`config.mk`:
```
export PLATFORM = asap7
export DESIGN_NAME = dpwm_capture
export DESIGN_NICKNAME = d
export VERILOG_FILES = /design/src/rtl/hr_dpwm_pkg.sv /design/src/rtl/dpwm_edge_sync.sv /design/src/rtl/dpwm_capture.sv
export SDC_FILE = /design/constraint.sdc
export NUM_CORES = 1
export LEC_CHECK = 0
export ABC_CLOCK_PERIOD_IN_PS = 250
export BUFFER_PORTS_ARGS = -buffer_cell BUFx4_ASAP7_75t_R
export CAP_MARGIN = 20
export CELL_PAD_IN_SITES_DETAIL_PLACEMENT = 1
export CELL_PAD_IN_SITES_GLOBAL_PLACEMENT = 1
export CORE_UTILIZATION = 47
export CORNER = BC
export DETAILED_ROUTE_END_ITERATION = 10
export PLACE_DENSITY = 0.78
export SKIP_CTS_REPAIR_TIMING = 1
export SYNTH_ARGS = -nofsm -noshare
export SYNTH_HDL_FRONTEND = slang
export SYNTH_SLANG_ARGS = --single-unit
```
`constraint.sdc`:
```
# times in ps, capacitances in fF
create_clock -name clk_base -period 250 [get_ports clk_base]
set_clock_uncertainty 5 [all_clocks]
set_input_delay 50 -clock clk_base [delete_from_list [all_inputs] [get_ports clk_base]]
set_output_delay 50 -clock clk_base [all_outputs]
set_load 1 [all_outputs]
```
`src/rtl/hr_dpwm_pkg.sv`:
```
// hr_dpwm_pkg: shared FSM states and sizing constants for the DPWM capture block
package hr_dpwm_pkg;
   typedef enum logic [2:0] {IDLE, ALIGN, H_ON, DT_HL, L_ON, DT_LH} cap_state_e;
   localparam int DC_LENGTH_DEF = 13;
   localparam int DE_BITS_DEF = 6;
   localparam logic [DC_LENGTH_DEF-1:0] CNT_SAT_DEF = '1;
endpackage

```
`src/rtl/dpwm_edge_sync.sv`:
```
// dpwm_edge_sync: multi-flop synchronizer for an asynchronous gate signal with rise/fall detect
module dpwm_edge_sync #(
   parameter int SYNC_STAGES = 2
) (
   input  logic clk_base,
   input  logic rst,
   input  logic d_i,
   output logic s_o,
   output logic rise_o,
   output logic fall_o
);
   logic [SYNC_STAGES-1:0] sync_q;
   logic prev_q;
   // shift the raw input through the synchronizer and keep the previous clean sample
   always_ff @(posedge clk_base) begin
      if (rst) begin
         sync_q <= '0;
         prev_q <= 1'b0;
      end else begin
         sync_q <= {sync_q[SYNC_STAGES-2:0], d_i};
         prev_q <= sync_q[SYNC_STAGES-1];
      end
   end
   assign s_o    = sync_q[SYNC_STAGES-1];
   assign rise_o = s_o & ~prev_q;
   assign fall_o = ~s_o & prev_q;
endmodule

```
`src/rtl/dpwm_capture.sv`:
```
// dpwm_capture: measures H on-time, H->L dead time, L on-time and L->H dead time per period
module dpwm_capture
   import hr_dpwm_pkg::*;
#(
   parameter int Dc_length   = DC_LENGTH_DEF,
   parameter int SYNC_STAGES = 2
) (
   input  logic                 clk_base,
   input  logic                 rst,
   input  logic                 en,
   input  logic                 H_DPWM,
   input  logic                 L_DPWM,
   output logic [Dc_length-1:0] H_on_meas,
   output logic [Dc_length-1:0] DT_HL_meas,
   output logic [Dc_length-1:0] L_on_meas,
   output logic [Dc_length-1:0] DT_LH_meas,
   output logic                 meas_valid,
   output logic                 overlap_err,
   output logic                 seq_err
);
   localparam logic [Dc_length-1:0] ONE      = Dc_length'(1);
   localparam logic [Dc_length-1:0] CNT_SAT  = '1;
   localparam logic [Dc_length-1:0] CNT_LAST = CNT_SAT - ONE;

   logic hs, h_rise, h_fall, ls, l_rise, l_fall;
   cap_state_e state_q, state_d;
   logic [Dc_length-1:0] cnt_q, cnt_d, h_q, h_d, dthl_q, dthl_d, l_q, l_d;
   logic [Dc_length-1:0] hon_q, hon_d, dthlm_q, dthlm_d, lon_q, lon_d, dtlh_q, dtlh_d;
   logic mv_q, mv_d, ovl_q, ovl_d, seq_q, seq_d, both_q, count;

   dpwm_edge_sync #(.SYNC_STAGES(SYNC_STAGES)) u_h (
      .clk_base(clk_base), .rst(rst), .d_i(H_DPWM), .s_o(hs), .rise_o(h_rise), .fall_o(h_fall)
   );
   dpwm_edge_sync #(.SYNC_STAGES(SYNC_STAGES)) u_l (
      .clk_base(clk_base), .rst(rst), .d_i(L_DPWM), .s_o(ls), .rise_o(l_rise), .fall_o(l_fall)
   );

   // phase tracking: one shared counter, phase lengths parked until the period closes on the next H rise
   always_comb begin
      state_d = state_q;
      cnt_d   = cnt_q;
      h_d     = h_q;
      dthl_d  = dthl_q;
      l_d     = l_q;
      hon_d   = hon_q;
      dthlm_d = dthlm_q;
      lon_d   = lon_q;
      dtlh_d  = dtlh_q;
      mv_d    = 1'b0;
      ovl_d   = 1'b0;
      seq_d   = 1'b0;
      count   = 1'b0;
      if (!en) begin
         state_d = IDLE;
      end else if (state_q != IDLE && hs && ls) begin
         state_d = ALIGN;
         ovl_d   = ~both_q;
      end else begin
         case (state_q)
            IDLE: state_d = ALIGN;
            ALIGN: if (h_rise) begin
               state_d = H_ON;
               cnt_d   = ONE;
            end
            H_ON: if (h_fall) begin
               h_d     = cnt_q;
               dthl_d  = '0;
               cnt_d   = ONE;
               state_d = ls ? L_ON : DT_HL;
            end else count = 1'b1;
            DT_HL: if (h_rise) begin
               seq_d   = 1'b1;
               cnt_d   = ONE;
               state_d = H_ON;
            end else if (l_rise) begin
               dthl_d  = cnt_q;
               cnt_d   = ONE;
               state_d = L_ON;
            end else count = 1'b1;
            L_ON: if (l_fall) begin
               l_d     = cnt_q;
               cnt_d   = ONE;
               state_d = hs ? H_ON : DT_LH;
               if (hs) begin
                  mv_d    = 1'b1;
                  hon_d   = h_q;
                  dthlm_d = dthl_q;
                  lon_d   = cnt_q;
                  dtlh_d  = '0;
               end
            end else count = 1'b1;
            DT_LH: if (h_rise) begin
               mv_d    = 1'b1;
               hon_d   = h_q;
               dthlm_d = dthl_q;
               lon_d   = l_q;
               dtlh_d  = cnt_q;
               cnt_d   = ONE;
               state_d = H_ON;
            end else if (l_rise) begin
               seq_d   = 1'b1;
               state_d = ALIGN;
            end else count = 1'b1;
            default: state_d = IDLE;
         endcase
         if (count) begin
            if (cnt_q == CNT_LAST) begin
               seq_d   = 1'b1;
               state_d = ALIGN;
            end else cnt_d = cnt_q + ONE;
         end
      end
   end

   // state, counters, measured outputs and one-cycle pulses
   always_ff @(posedge clk_base) begin
      if (rst) begin
         state_q <= IDLE;
         cnt_q   <= '0;
         h_q     <= '0;
         dthl_q  <= '0;
         l_q     <= '0;
         hon_q   <= '0;
         dthlm_q <= '0;
         lon_q   <= '0;
         dtlh_q  <= '0;
         mv_q    <= 1'b0;
         ovl_q   <= 1'b0;
         seq_q   <= 1'b0;
         both_q  <= 1'b0;
      end else begin
         state_q <= state_d;
         cnt_q   <= cnt_d;
         h_q     <= h_d;
         dthl_q  <= dthl_d;
         l_q     <= l_d;
         hon_q   <= hon_d;
         dthlm_q <= dthlm_d;
         lon_q   <= lon_d;
         dtlh_q  <= dtlh_d;
         mv_q    <= mv_d;
         ovl_q   <= ovl_d;
         seq_q   <= seq_d;
         both_q  <= hs & ls;
      end
   end

   assign H_on_meas   = hon_q;
   assign DT_HL_meas  = dthlm_q;
   assign L_on_meas   = lon_q;
   assign DT_LH_meas  = dtlh_q;
   assign meas_valid  = mv_q;
   assign overlap_err = ovl_q;
   assign seq_err     = seq_q;
endmodule

```
---- Yosys cells after proc, flatten, opt, wreduce, memory -nomap -nowiden ----
Index checks and enable logic that the tools add are counted.
word-level totals
  register bits ........................... 117
  bits of input ports ..................... 5
  output and inout port bits .............. 55
  word-level logic and storage cells ...... 116
operators by class
  add/subtract/negate cells ............... 1
  equal/unequal tests ..................... 12
  multiplexer cells ....................... 57
  bitwise operators ....................... 12
  reductions and logical operators ........ 16
operators by type and width
  cell                                                 number
  2-to-1 mux 13 bit                                    22
  case mux 13 bit (2 select lines)                     5
  case mux 13 bit (4 select lines)                     1
  2-to-1 mux 3 bit                                     11
  case mux 3 bit (6 select lines)                      1
  2-to-1 mux 1 bit                                     14
  adder 13 x 1 -> 13 bit, second input constant        1
  equality test 13 bit, second input constant          1
  AND reduction 6 bit                                  2
  inequality test 2 bit, second input constant         5
  AND reduction 4 bit                                  2
  NOT 1 bit                                            7
  equality test 3 x 2 -> 1 bit, second input constant  2
  equality test 3 bit, second input constant           2
  OR reduction 2 bit                                   3
  OR reduction 3 bit                                   2
  AND 1 bit                                            5
  case mux 1 bit (2 select lines)                      2
  nonzero test 2 bit                                   2
  equality test 3 x 1 -> 1 bit, second input constant  1
  logical NOT 3 bit                                    1
  case mux 1 bit (3 select lines)                      1
  nonzero test 3 bit                                   1
  logical AND 1 bit                                    2
  2 further kinds                                      2

---- Logic depth before layout (Yosys ltp) ----
Gate-level depths: netlist of the first run.
  depth in word-level cells ............... 9
  depth in mapped cells ................... 8
  depth with buffers taken out ............ 5

---- Hierarchy ----
A second synthesis of the first run with hierarchy kept.
second synthesis, totals
  cells, all modules ...................... 594
  area, all modules ....................... 79.242 um^2
by module, submodules not included
  module          times used  cells each  area an instance (um^2)
  dpwm_capture    1           574         76.239
  dpwm_edge_sync  2           10          1.502

---- Worst setup path after synthesis of the first run ----
Ideal clock, no wire load.
  path kind ............................... register to register
  from .................................... register cnt_q[5]
  to ...................................... register cnt_q[1]
  setup time .............................. 15.4 ps
  arrival time ............................ 221.6 ps
  required time ........................... 229.6 ps
  setup slack ............................. 8.0 ps
  cell stages (with the launch flop) ...... 7
  buffers on the path ..................... 1
  clock period less this slack ............ 242.0 ps
  cells stage by stage .................... DFFHQNx1 -> OR4x1 -> OR4x1 -> OA21x2 -> BUFx6f -> AOI221x1 -> AO221x2
between the ends
  cells in the longest elaborated chain, start to end .. 3
RTL lines
  what                      line                 source
  start: declaration        dpwm_capture.sv:27   logic [Dc_length-1:0] cnt_q, cnt_d, h_q, h_d, dthl_q, dthl_d, l_q, l_d;
  start signal: assignment  dpwm_capture.sv:133  cnt_q <= cnt_d;
  equality test 13 bit      dpwm_capture.sv:107  if (cnt_q == CNT_LAST) begin
  2-to-1 mux 13 bit         dpwm_capture.sv:107
  2-to-1 mux 13 bit         dpwm_capture.sv:106  if (count) begin
Every way passes these cells.
A chain may end at the register's enable or synchronous reset.

---- Final worst setup path of the first run ----
  from .................................... register state_q[1]
  to ...................................... register dthl_q[5]
between the ends
  cells in the longest elaborated chain, start to end .. 5
  elaborated cells between the ends (all ways) .. 12
  those cells by class .................... eq/ne: 5; mux: 1; bitwise: 1; reduce/logical: 5
RTL lines
  what                                                                         line                 source
  start: declaration                                                           dpwm_capture.sv:26   cap_state_e state_q, state_d;
  start signal: assignment                                                     dpwm_capture.sv:132  state_q <= state_d;
  parallel branches: the longest is 5 deep, another holds AND reduction 6 bit  --
  end signal: assignment                                                       dpwm_capture.sv:135  dthl_q <= dthl_d;
  end: declaration                                                             dpwm_capture.sv:27
Several ways; the timed one is not identified.

==> results of run 1 <==
==> routing by layer <==
layer  share of wire  track usage  vias up  wire (µm)
M2              0.38        0.208     3394        696
M3              0.53        0.213      306        977
M1                 -            -     2385          -
M6                 0            0        0          0
M4             0.069       0.0277       57        128
M7                 0            0        -          0
M5             0.026       0.0254        0         48
==> worst max path at each step <==
stage	end	cells after the start
floorplan	cnt_q[1]$_SDFFE_PP0P_	6
global placement	cnt_q[11]$_SDFFE_PP0P_	6
detailed placement	cnt_q[11]$_SDFFE_PP0P_	6
CTS	dthl_q[5]$_SDFFE_PP0P_	6
global route	dthl_q[5]$_SDFFE_PP0P_	6
finish	dthl_q[5]$_SDFFE_PP0P_	6
==> synthesized netlist by cell type, drive strengths merged, types with 6 or more instances <==
master	instances	area, µm²
AND2	24	2.10
AND3	29	2.54
AND4	8	0.846
AO21	49	4.29
AO211	6	1.40
AO221	8	1.22
AOI21	30	3.50
AOI211	8	1.40
BUF	59	4.87
DFFHQN	117	34.1
INV	107	4.68
NAND2	21	1.84
NOR2	17	1.49
OA21	12	1.22
OA211	64	7.46
OR3	33	2.89
OR4	40	4.11
==> sequential cells by signal, indices dropped and copies added, names as in the netlist, 2 cells and up <==
register,count
state_q,3
cnt_q,13
u_h.sync_q,2
dthl_q,13
H_on_meas,13
L_on_meas,13
h_q,13
DT_LH_meas,13
l_q,13
u_l.sync_q,2
DT_HL_meas,13
==> cell families after synthesis <==
group | after synthesis
compound gates | 186
xor+xnor | 1
buf+inv | 166
flops | 117
simple gates | 183
==> through the flow <==
| stage | std cells | setup WS, ps |
|---|---|---|
| after floorplan | 653 | 7.99 |
| after global placement | 784 | 16.6 |
| after detailed placement | 784 | 11.1 |
| after CTS | 816 | 14.0 |
| after global routing | 818 | 3.38 |
| final | 818 | 11.3 |
==> area by class of cell <==
type,instances,share of cell area
inverters,107,0.0487
flip-flops and latches,117,0.355
clock inverters,2,0.00182
well taps,96,0.0291
clock buffers,30,0.0610
multi-input cells,370,0.405
repair buffers,96,0.0996
==> power breakdown <==
group	switching [mW]	internal, mW
clock network	0.303	0.649
logic	0.0353	0.0135
registers	0.00295	0.710
total	0.342	1.37
==> metrics.csv, run 1 <==
stage,metric,value,unit
min_path,whs_path_depth,2,
drt,drt-total-wl,1850,µm
drt,via_per_inst,7.51,
grt,track_usage,0.0982,
die,die_area,233,µm²
logic_synthesis,synthFlopType,DFFHQNx1,
critical_path,end_kind,register,
cells_and_area,nNetsFinal,714,
logic_synthesis,yosys.area_share.simple,0.206,
cells_and_area,n_antenna_cell,0,
grt,grt_pass1_wl,2900,µm
logic_synthesis,synthXorXnorAreaFrac,0.00194,
sta,fin_crit,239,ps
cts,cts_tree,built,
pwr,power_leakage,66.6,nW
sta,finalHoldViolCount,0,
die,start_util,0.482,
logic_synthesis,syn_inst,653,
cts,clk_pin_slew,11,ps
logic_synthesis,yosysUniqueCellTypes,33,
cells_and_area,post-route-util,0.561,
critical_path,startpoint,state_q[1]$_SDFF_PP0_,
sta,fmax,4.19,GHz
sta,grt_setup_unrepaired,false,
min_path,min_to,overlap_err$_SDFF_PP0_,
cells_and_area,final_common_cell,DFFHQNx1,
status,status,completed,
die,io_pins,60,
logic_synthesis,syn_nets,658,
cells_and_area,fill_cells,1190,
cts,htree_levels,4,
cells_and_area,layout-drive-gt1-share,0.343,
sta,finalSetupTns,0,ps
critical_path,start_kind,register,
sta,whs,5.12,ps
logic_synthesis,synthArstFlopShare,0,
sta,relSlewSlack,0.715,
logic_synthesis,ys_ff_latch,117,
critical_path,crit_fanout,18,
min_path,hold_class,in -> reg,
critical_path,critPathMaxStageDelay,56,ps
die,die_h,15.3,µm
pwr,power.density,17800,nW/µm²
critical_path,crit_buf_inv,2,
cts,cts_buffer_depth,2,
cts,numCtsBuffers,17,
placed_design,placed_area,90.0,µm²
critical_path,arrival,281,ps
critical_path,path_delay_family,simple AND/OR/NAND/NOR gates,
sta,worstMarginPinSlew,91.1,ps
critical_path,crit_path_cell_trace,INVx1 > AND4x1 > BUFx3 > AOI21x1 > OR4x1 > AOI21x1,
drt,via_count,6142,
cells_and_area,multi_input_area,38.9,µm²
critical_path,required,292,ps
die,rows,48,
cells_and_area,areaGrowthSynthToFinish,16.4,%
grt,grt_overflow,0,
logic_synthesis,yosysSeqAreaShare,0.413,
die,design.core.area,171,µm²
grt,grt_pass1_vias,5812,
cts,root_buffer,BUFx4,
logic_synthesis,synthAdderAreaFrac,0,
sta,drv_slew,0,
drt,drc,0,
pwr,total_power,1.71,mW
sta,finalSetupViolations,0,
logic_synthesis,synth_area_per_cell,0.126,µm²
cells_and_area,seqCellArea,34.1,µm²
placed_design,hpwl,1310,µm
grt,grt_max_degree,50,
critical_path,r2r-end,dthl_q[5]$_SDFFE_PP0P_,
critical_path,path_common_cell,AOI21x1,
job,max_cap_viol_count,0,
logic_synthesis,synth_comb_area_leader,compound AO/OA/AOI/OAI gates,
cts,clk_latency,61,ps
logic_synthesis,synth_area,82.6,µm²
drt,drtAntennaViolNets,0,
drt,dr.pass1.iters,4,
pwr,worst_ir_drop_vdd,0.00522,V
critical_path,slowest_stage,DFFHQNx1,
min_path,hold_start,en,
placed_design,gp_congestion,0.592,
critical_path,reg2reg_slack,11,ps
drt,drtIter0Drc,147,
placed_design,port_buffers,59,
cells_and_area,final_cell_mix,"DFFHQNx1 (117), INVx1 (107), OA211x2 (64)",
critical_path,timing.rr.start,state_q[1]$_SDFF_PP0_,
critical_path,critical_path_class,reg -> reg,
cells_and_area,stdcell_area,96.1,µm²
logic_synthesis,synth-compound-area-share,0.263,
sta,period_share,0.955,
critical_path,reg2reg_depth,6,
drt,wl_per_cell,2.26,µm
cts,cts.sinks,117,
logic_synthesis,ys_warn_count,1,
die,die_w,15.3,µm
Power figures use the tool's default switching activity.
==> run 2, diff against run 1 <==
--- a/config.mk
+++ b/config.mk
@@ -12,8 +12,10 @@
 export CELL_PAD_IN_SITES_GLOBAL_PLACEMENT = 1
 export CORE_UTILIZATION = 47
 export CORNER = BC
+export CTS_CLUSTER_SIZE = 24
 export DETAILED_ROUTE_END_ITERATION = 10
 export PLACE_DENSITY = 0.78
+export RECOVER_POWER = 50
 export SKIP_CTS_REPAIR_TIMING = 1
 export SYNTH_ARGS = -nofsm -noshare
 export SYNTH_HDL_FRONTEND = slang
==> metrics.csv, run 2 (same netlist as run 1, synthesis figures left out) <==
stage,metric,value,unit,change
sta,drv_slew,0,,unchanged
cells_and_area,final_cell_mix,"DFFHQNx1 (117), INVx1 (107), OA211x2 (64)",,
grt,grt_overflow,0,,unchanged
cts,clk_pin_slew,11,ps,about the same
pwr,total_power,1.71,mW,about the same
sta,whs,5.28,ps,+0.164 ps
drt,wl_m2,683,µm,-1.9%
grt,grt_pass1_wl,2900,µm,unchanged
drt,wl_per_cell,2.26,µm,-0.11%
placed_design,dp.cells,784,,unchanged
sta,setup_ws,11.2,ps,-0.117 ps
job,max_cap_viol_count,0,,unchanged
drt,drtIter0Drc,155,,+5.4%
drt,wl_m4,141,µm,+10%
pwr,swShare,0.199,,about the same
cells_and_area,final_common_cell,DFFHQNx1,,
die,start_util,0.482,,unchanged
drt,via_count,6157,,+0.24%
placed_design,port_buffers,59,,unchanged
pwr,worst_ir_drop_vdd,0.00521,V,about the same
sta,finalSetupTns,0,ps,unchanged
pwr,power_leakage,66.6,nW,about the same
critical_path,required,297,ps,+5 ps
critical_path,crit_buf_inv,2,,unchanged
grt,track_usage,0.0982,,unchanged
die,design.core.area,171,µm²,unchanged
sta,finalSetupViolations,0,,unchanged
critical_path,end_kind,register,,
sta,grt_setup_unrepaired,false,,
pwr,pwr-share-seq,0.416,,about the same
drt,drc,0,,unchanged
sta,worstMarginPinSlew,125,ps,+33.8 ps
placed_design,placed_area,90.0,µm²,unchanged
cts,htree_levels,4,,unchanged
critical_path,crit_path_cell_trace,INVx1 > OA211x2 > AO221x2 > BUFx3 > AOI22x1 > OA211x2,,
die,io_pins,60,,unchanged
cells_and_area,n_antenna_cell,0,,unchanged
critical_path,path_delay_family,compound AO/OA/AOI/OAI gates,,
sta,fmax,4.19,GHz,about the same
drt,dr.pass1.iters,4,,unchanged
grt,grt_pass1_vias,5812,,unchanged
cts,cts_buffer_depth,2,,unchanged
cts,clk_latency,61,ps,about the same
critical_path,start_kind,register,,
critical_path,critical_path_class,reg -> reg,,
pwr,power_frac_clock,0.556,,about the same
grt,grt_max_degree,50,,unchanged
die,rows,48,,unchanged
die,die_h,15.3,µm,unchanged
placed_design,gp_congestion,0.592,,unchanged
drt,drt-total-wl,1850,µm,-0.11%
sta,finalHoldViolCount,0,,unchanged
pwr,internal_power,1.37,mW,about the same
drt,drtAntennaViolNets,0,,unchanged
critical_path,critPathMaxStageDelay,58,ps,+2 ps
critical_path,arrival,286,ps,+5 ps
placed_design,hpwl,1310,µm,unchanged
die,die_w,15.3,µm,unchanged
pwr,power.density,17800,nW/µm²,about the same
cells_and_area,layout-drive-gt1-share,0.343,,unchanged
cts,cts.sinks,117,,unchanged
critical_path,path_common_cell,OA211x2,,
sta,relSlewSlack,0.610,,-0.106
cells_and_area,post-route-util,0.561,,about the same
cells_and_area,areaGrowthSynthToFinish,16.4,%,about the same
die,die_area,233,µm²,unchanged
pwr,power_frac_comb,0.028,,about the same
cts,root_buffer,BUFx4,,
cts,numCtsBuffers,17,,unchanged
placed_design,dp_slack,11.1,ps,unchanged
critical_path,slowest_stage,DFFHQNx1,,
cts,cts_tree,built,,
cells_and_area,stdcell_area,96.1,µm²,about the same
cells_and_area,finish.cell_count_without_fillers,818,,unchanged
drt,via_per_inst,7.53,,+0.24%
sta,period_share,0.955,,about the same
min_path,hold_class,in -> reg,,
pwr,p_sw,0.341,mW,about the same
critical_path,crit_fanout,23,,+5
cells_and_area,nNetsFinal,714,,unchanged
drt,wl_m3,975,µm,-0.20%
sta,fin_crit,239,ps,+0.116 ps
status,status,completed,,
[run 2: worst register-to-register path, delay by kind of cell, from the launching register on]
kind / cells / stage delay, ps
AO/OA/AOI/OAI: 4 / 112
buffers and inverters: 2 / 55
flip-flops: 1 / 58
[run 2: worst paths after layout]
| path | startpoint | end | slack [ps] | depth (start not counted) |
|---|---|---|---|---|
| min | en | overlap_err$_SDFF_PP0_ | 5 | 2 |
| max | state_q[1]$_SDFF_PP0_ | cnt_q[11]$_SDFFE_PP0P_ | 11 | 6 |
| max reg2reg | state_q[1]$_SDFF_PP0_ | cnt_q[11]$_SDFFE_PP0P_ | 11 | 6 |
| min reg2reg | u_l.sync_q[0]$_SDFF_PP0_ | u_l.sync_q[1]$_SDFF_PP0_ | 29 | 1 |
[run 2: final cells by class]
cell class	instances	area, µm²
Fill cell	1191	75.3
Sequential cell	117	34.1
Inverter	107	4.68
Multi-Input combinational cell	370	38.9
Clock inverter	2	0.175
Clock buffer	30	5.86
Timing Repair Buffer	96	9.56
Tap cell	96	2.80
[run 2: routing by layer]
layer  up-vias  GRT usage  share of wire
M2        3376      0.208           0.37
M6           0          0              0
M7           -          0              0
M3         338      0.213           0.53
M1        2385          -              -
M4          58     0.0277          0.076
M5           0     0.0254          0.026
[run 2: power by group through the flow]
stage,Clock (mW),Sequential [mW],Combinational [mW]
floorplan,0,0.733,0.0439
global placement,0,0.734,0.0472
detailed placement,0,0.734,0.0478
CTS,0.959,0.713,0.0479
global route,0.981,0.712,0.0507
finish,0.952,0.713,0.0486
